**src/rtl/iiitb_sd_serializer_if.sv**
```systemverilog
// Parallel-word valid/ready handshake between the upstream source and the serializer.
`timescale 1ns/1ps
interface iiitb_sd_serializer_if #(
  parameter int WIDTH = 8
);
  logic [WIDTH-1:0] s_data;
  logic             s_valid;
  logic             s_ready;

  modport master (output s_data, output s_valid, input s_ready);
  modport slave  (input s_data, input s_valid, output s_ready);
endinterface

```
**src/rtl/iiitb_sd_serializer.sv**
```systemverilog
// Parallel-to-serial feeder for the sequence detector: one holding word plus a shifter,
// optional idle gap between words.
//
//   state | meaning
//   IDLE  | no word in flight; launches the held word on the next edge if one is waiting
//   SHIFT | word in flight; cnt = bits already launched
//   GAPW  | idle gap after a word; gap_cnt counts down to zero
`timescale 1ns/1ps
module iiitb_sd_serializer #(
  parameter int WIDTH     = 8,
  parameter bit MSB_FIRST = 1'b1,
  parameter bit IDLE_BIT  = 1'b0,
  parameter int GAP       = 0
) (
  input  logic                 clk,
  input  logic                 reset,
  iiitb_sd_serializer_if.slave s,
  output logic                 ser_out,
  output logic                 ser_valid,
  output logic                 word_done,
  output logic                 busy
);
  localparam int            CW         = $clog2(WIDTH + 1);
  localparam logic [CW-1:0] CNT_LAST   = CW'(WIDTH);
  localparam logic [CW-1:0] CNT_PENULT = CW'(WIDTH - 1);
  localparam bit            HAS_GAP    = (GAP > 0);
  localparam logic [7:0]    GAP_LOAD   = (GAP > 0) ? 8'(GAP - 1) : 8'd0;

  typedef enum logic [1:0] {
    IDLE  = 2'd0,
    SHIFT = 2'd1,
    GAPW  = 2'd2
  } state_t;

  state_t           state, state_n;
  logic [CW-1:0]    cnt, cnt_n;
  logic [7:0]       gap_cnt, gap_n;
  logic [WIDTH-1:0] sh, sh_n;
  logic [WIDTH-1:0] hold, hold_n;
  logic             hold_full, full_n;
  logic             out_n, vld_n, done_n;
  logic             accept;
  logic             word_slot;

  function automatic logic head(input logic [WIDTH-1:0] v);
    return MSB_FIRST ? v[WIDTH-1] : v[0];
  endfunction

  function automatic logic [WIDTH-1:0] advance(input logic [WIDTH-1:0] v);
    return MSB_FIRST ? (v << 1) : (v >> 1);
  endfunction

  assign s.s_ready = reset & ~hold_full;
  assign accept    = s.s_valid & s.s_ready;
  assign busy      = (state != IDLE) | hold_full;

  always_comb begin
    state_n   = state;
    cnt_n     = cnt;
    gap_n     = gap_cnt;
    sh_n      = sh;
    hold_n    = hold;
    full_n    = hold_full;
    out_n     = IDLE_BIT;
    vld_n     = 1'b0;
    done_n    = 1'b0;
    word_slot = 1'b0;

    case (state)
      IDLE: word_slot = 1'b1;
      SHIFT: begin
        if (cnt < CNT_LAST) begin
          out_n  = head(sh);
          sh_n   = advance(sh);
          vld_n  = 1'b1;
          cnt_n  = cnt + 1'b1;
          done_n = (cnt == CNT_PENULT);
        end else if (HAS_GAP) begin
          state_n = GAPW;
          gap_n   = GAP_LOAD;
        end else begin
          word_slot = 1'b1;
        end
      end
      GAPW: begin
        if (gap_cnt != 8'd0) gap_n = gap_cnt - 8'd1;
        else                 word_slot = 1'b1;
      end
      default: state_n = IDLE;
    endcase

    // A word boundary: either start the waiting word back-to-back or fall idle.
    if (word_slot) begin
      if (hold_full) begin
        out_n   = head(hold);
        sh_n    = advance(hold);
        vld_n   = 1'b1;
        cnt_n   = CW'(1);
        full_n  = 1'b0;
        state_n = SHIFT;
      end else begin
        state_n = IDLE;
        cnt_n   = '0;
      end
    end

    if (accept) begin
      hold_n = s.s_data;
      full_n = 1'b1;
    end
  end

  always_ff @(posedge clk or negedge reset) begin
    if (!reset) begin
      state     <= IDLE;
      cnt       <= '0;
      gap_cnt   <= '0;
      sh        <= '0;
      hold      <= '0;
      hold_full <= 1'b0;
      ser_out   <= IDLE_BIT;
      ser_valid <= 1'b0;
      word_done <= 1'b0;
    end else begin
      state     <= state_n;
      cnt       <= cnt_n;
      gap_cnt   <= gap_n;
      sh        <= sh_n;
      hold      <= hold_n;
      hold_full <= full_n;
      ser_out   <= out_n;
      ser_valid <= vld_n;
      word_done <= done_n;
    end
  end
endmodule

```
**src/flat_wrapper.sv**
```systemverilog
// flat-port wrapper written by rule: the top's interface ports become plain ports
module iiitb_sd_serializer_flat 
#(
  parameter int WIDTH     = 8,
  parameter bit MSB_FIRST = 1'b1,
  parameter bit IDLE_BIT  = 1'b0,
  parameter int GAP       = 0
)
  (clk, reset, ser_out, ser_valid, word_done, busy, s_s_data, s_s_valid, s_s_ready);
  iiitb_sd_serializer_if #(.WIDTH(WIDTH)) s_i ();
  input  logic clk;
  input  logic reset;
  output logic ser_out;
  output logic ser_valid;
  output logic word_done;
  output logic busy;
  input wire logic [$bits(s_i.s_data)-1:0] s_s_data;
  input wire logic [$bits(s_i.s_valid)-1:0] s_s_valid;
  output wire logic [$bits(s_i.s_ready)-1:0] s_s_ready;
  assign s_i.s_data = s_s_data;
  assign s_i.s_valid = s_s_valid;
  assign s_s_ready = s_i.s_ready;
  iiitb_sd_serializer #(.WIDTH(WIDTH), .MSB_FIRST(MSB_FIRST), .IDLE_BIT(IDLE_BIT), .GAP(GAP)) u_core (.clk(clk), .reset(reset), .s(s_i), .ser_out(ser_out), .ser_valid(ser_valid), .word_done(word_done), .busy(busy));
endmodule
```
**config.mk**
```make
export PLATFORM = asap7
export DESIGN_NAME = iiitb_sd_serializer_flat
export DESIGN_NICKNAME = d
export VERILOG_FILES = /design/src/rtl/iiitb_sd_serializer_if.sv /design/src/rtl/iiitb_sd_serializer.sv /design/src/flat_wrapper.sv
export SDC_FILE = /design/constraint.sdc
export NUM_CORES = 1
export LEC_CHECK = 0
export ABC_CLOCK_PERIOD_IN_PS = 350
export BUFFER_PORTS_ARGS = -buffer_cell BUFx2_ASAP7_75t_R
export CAP_MARGIN = 20
export CORE_MARGIN = 1
export CORE_UTILIZATION = 40
export CORNER = BC
export CTS_CLUSTER_SIZE = 16
export DETAILED_ROUTE_END_ITERATION = 10
export PLACE_DENSITY_LB_ADDON = 0.15
export SLEW_MARGIN = 15
export SYNTH_ARGS = -nofsm -noshare
export SYNTH_HDL_FRONTEND = slang
export SYNTH_SLANG_ARGS = --single-unit
```
**constraint.sdc**
```tcl
# times in ps, capacitances in fF
create_clock -name clk -period 350 [get_ports clk]
set_clock_uncertainty 5 [all_clocks]
set_input_delay 70 -clock clk [delete_from_list [all_inputs] [get_ports clk]]
set_output_delay 70 -clock clk [all_outputs]
set_load 2 [all_outputs]
```
Yosys cells after proc, flatten, opt, wreduce, memory -nomap -nowiden
Index checks and enable logic that the tools add are counted.
{"block": "totals", "regBits": 34, "latchBits": 0, "mem_bits_rw": 0, "mem_bits_ro": 0, "in_bits": 11, "out_inout_bits": 5, "memories": 0}
{"block": "classes", "addsub": 2, "mul": 0, "div": 0, "n_lt_le_gt_ge": 1, "n_eq_ne": 4, "shifts": 0, "muxes": 26, "bitwise_logic": 4, "reduce_logical": 9}
{"cell": "$mux 8", "count": 4}
{"cell": "$mux 1", "count": 16}
{"cell": "$mux 4", "count": 3}
{"cell": "$reduce_bool 2->1", "count": 4}
{"cell": "$reduce_bool 8->1", "count": 1}
{"cell": "$sub 8x1->8 const B", "count": 1}
{"cell": "$add 4x1->4 const B", "count": 1}
{"cell": "$eq 4x3->1 const B", "count": 1}
{"cell": "$lt 4x4->1 const B", "count": 1}
{"cell": "$mux 2", "count": 2}
{"cell": "$reduce_and 2->1", "count": 2}
{"cell": "$pmux 1 s3", "count": 1}
{"cell": "$reduce_or 3->1", "count": 1}
{"cell": "$and 1x1->1", "count": 2}
{"cell": "$eq 2x1->1 const B", "count": 1}
{"cell": "$eq 2x2->1 const B", "count": 1}
{"cell": "$logic_not 2->1", "count": 1}
{"cell": "$ne 2x1->1 const B", "count": 1}
{"cell": "$not 1->1", "count": 1}
{"cell": "$or 1x1->1", "count": 1}

Depth between registers and ports, before layout
{"block": "depth", "ltp_word": 5, "mapped_depth": 5, "depth_no_buf": 3}

Least setup slack after synthesis
Ideal clock, no wire load.
{"block": "synth_path", "path_kind": "register to output", "startpoint": "register, netlist name u_core.cnt[3]", "endpoint": "output port word_done", "arrival_ps": 87.1, "path_slack_ps": 187.9, "path_stages_with_launch": 4, "path_buffers": 2, "cell_sequence": "DFFASRHQNx1 -> BUFx2 -> BUFx3 -> INVx1"}
{"item": "end, declared", "line": "flat_wrapper.sv:15", "source": "output logic word_done;"}

Worst setup path in the final report
{"block": "layout_path", "startpoint": "input port reset", "endpoint": "output port s_s_ready"}
{"block": "layout_between", "elab_chain_len": 1}
{"item": "start, declared", "line": "flat_wrapper.sv:12", "source": "input logic reset;"}
{"item": "$and 1x1->1", "line": "iiitb_sd_serializer.sv:53", "source": "assign s.s_ready = reset & ~hold_full;"}
{"item": "end, declared", "line": "flat_wrapper.sv:19", "source": "output wire logic [$bits(s_i.s_ready)-1:0] s_s_ready;"}
No other way between the ends.

==> impl_metrics.tcl <==
set metrics [dict create \
    status "complete, no violations" \
    path_buf_inv 2 \
    crit_path_frequent_cell "BUFx2" \
    slowest_delay_ps 40 \
    gp_congestion 0.461 \
    syn_avg_cell_area_um2 0.171 \
    setup_tns_ps 0 \
    yosys.area_share.simple_pct 14.2 \
    synth_area_leader_cell "DFFASRHQNx1" \
    track_usage_pct 5.02 \
    cts_tree "built" \
    seq_area_frac_synth_pct 57.2 \
    hp-start "u_core.sh[3]" \
    ant_nets 0 \
    setup_viol 0 \
    crit_chain "BUFx2 > AND2x2 > BUFx2" \
    design_area_um2 19.0 \
    holdWs_ps 30.8 \
    cts_hold_buf 0 \
    path_clk_slew_ps 30 \
    routed_wl_um 255 \
    leakagePower_nw 7.65 \
    ir_drop_v 0.00495 \
    rows 23 \
    synth_top_area_share_pct 57.2 \
    synth_seq_cells 24 \
    synthAdderAreaFrac_pct 0 \
    slew_violations 0 \
    die_h_um 8.30 \
    start_util_pct 40.9 \
    drive_above_1_share_pct 25.6 \
    yosys_warnings 1 \
    maxCapViolCount 0 \
    fin_crit_sh_pct 66.1 \
    first_global_vias 908 \
    cts_setup_buffers 0 \
    pre_cts_slack_ps 119 \
    worstPathMaxFanout 26 \
    cts_max_level 1 \
    synth_comb_area_leader "compound AO/OA/AOI/OAI gates" \
    die-area_um2 68.9 \
    diodes 0 \
    cts_resized 0 \
    pwr_density_cell_mw_per_mm2 23200 \
    dieWidth_um 8.30 \
    first_pass_iters 4 \
    synth_compound_area_share_pct 20.6 \
    cp-startpoint "reset" \
    placedCellCount 171 \
    drc 0 \
    num-nets-final 141 \
    yosys.cell_types.count 22 \
    wl_per_cell_um 1.46 \
    mappedNetlistArea_um2 15.9 \
    io_buffer_count 15 \
    grt_max_degree 27 \
    endpoint "s_s_ready" \
    synth_xor_xnor_area_share_pct 1.01 \
    io_pins 16 \
    via_per_inst 5.65 \
    synthTopCellsByArea "DFFASRHQNx1 (57%), OAI21x1 (6.6%), AO221x1 (6.4%)" \
    area_growth_pct 19.5 \
    total_power_uw 441 \
    worstReg2RegEnd "u_core.hold[0]" \
    rrSetupSlack_ps 163 \
    r2r_cells 2 \
    end_kind "primary output" \
    grt_first_pass_wirelength_um 433 \
    drt-initial-drc-count 26 \
    cp-start-kind "primary input" \
    cp_data_arrival_time_ps 156 \
    final_util_pct 48.8 \
    slowest_stage "BUFx2" \
    place_area_um2 18.6 \
    fmax_ghz 4.32 \
    crit_family "buffers and inverters" \
    slew_headroom_pct 68.8 \
    hold_viol 0 \
    final_cell_count_no_fill 175 \
    fillerInstances 215 \
    clockBufferDepth 2 \
    timing.rr.start "u_core.hold_full" \
    dr_total_vias 988 \
    finalCriticalPeriod_ps 231 \
    syn_inst 93 \
    tightest_slew_ps 99.8 \
    layout_setup_ws_ps 119 \
    hold_depth 1 \
    clock-sinks 24 \
    overflow 0 \
    cts_root_buffer "BUFx2" \
    coreArea_um2 38.9 \
    hpwl_um 172 \
    critPathKind "primary input to primary output" \
    rsz0062_at_grt "no" \
    numCtsBuffers 3 \
    crit_cells 3 \
    hold_path.class "register to register" \
    worstPathRequired_ps 275 \
    clk_latency_ps 37 \
]
## flip-flops by register name, summed over array words and instances (netlist names)
register	flops
u_core.hold_full	1
u_core.ser_valid	1
u_core.hold	8
u_core.cnt	4
u_core.ser_out	1
u_core.sh	8
u_core.state	1
## where the power goes
group          total, mW  switching [mW]  internal, mW
clock network     0.0563          0.0317        0.0246
registers          0.205          0.0448         0.160
logic              0.179          0.0854        0.0940
## per-layer routing
layer  wire length (um)  track usage, %
M7                    0               0
M6                    0               0
M5                    6            2.05
M4                   25            2.01
M3                  122            9.67
M2                   99            11.0
## cell usage after synthesis
cell type / instances
TIEHIx1: 1
BUFx3: 3
AO21x1: 9
NAND2x2: 1
AND2x2: 8
OR3x1: 1
OR2x2: 1
OA21x2: 2
OAI21x1: 9
AO21x2: 1
AND3x1: 2
BUFx2: 1
NOR2x1: 9
XOR2x2: 1
BUFx6f: 1
BUFx12f: 1
DFFASRHQNx1: 24
AND4x1: 1
INVx1: 7
AO32x1: 1
AO221x1: 7
NAND2x1: 2
## logic make-up (layout without fill, tap and decap cells)
kind of cell,after synthesis,after routing
xor+xnor,1,1
flops,24,24
buf+inv,13,26
simple gates,25,25
compound gates,29,29
other cells,1,24
## worst min-delay path by stage
stage	to
after floorplan	u_core.ser_out
after detailed placement	u_core.sh[5]
final	u_core.sh[4]
after global routing	u_core.sh[4]
after CTS	u_core.sh[5]
after global placement	u_core.sh[5]
## cells in the final DEF (no fill, tap or decap)
cell type | Yosys | final
OAI21x1 | 9 | 9
AO21x2 | 1 | 1
BUFx8 | 0 | 1
NOR2x1 | 9 | 9
AO32x1 | 1 | 1
OR2x2 | 1 | 1
BUFx2 | 1 | 18
AO21x1 | 9 | 9
DFFASRHQNx1 | 24 | 24
XOR2x2 | 1 | 1
OR3x1 | 1 | 1
NAND2x2 | 1 | 1
NAND2x1 | 2 | 2
OA21x2 | 2 | 2
AND4x1 | 1 | 1
TIEHIx1 | 1 | 24
INVx1 | 7 | 7
AND3x1 | 2 | 2
AND2x2 | 8 | 8
AO221x1 | 7 | 7
## cell type report
type / instances / area, um^2 / share of cell area (%)
clock buffers: 4 / 0.394 / 2.07
inverters: 7 / 0.306 / 1.61
multi-input cells: 55 / 5.70 / 30.0
flip-flops and latches: 24 / 9.10 / 47.9
well taps: 46 / 1.34 / 7.07
tie cells: 24 / 1.05 / 5.53
repair buffers: 15 / 1.09 / 5.76
No activity file was read; power rests on OpenSTA's default activity.
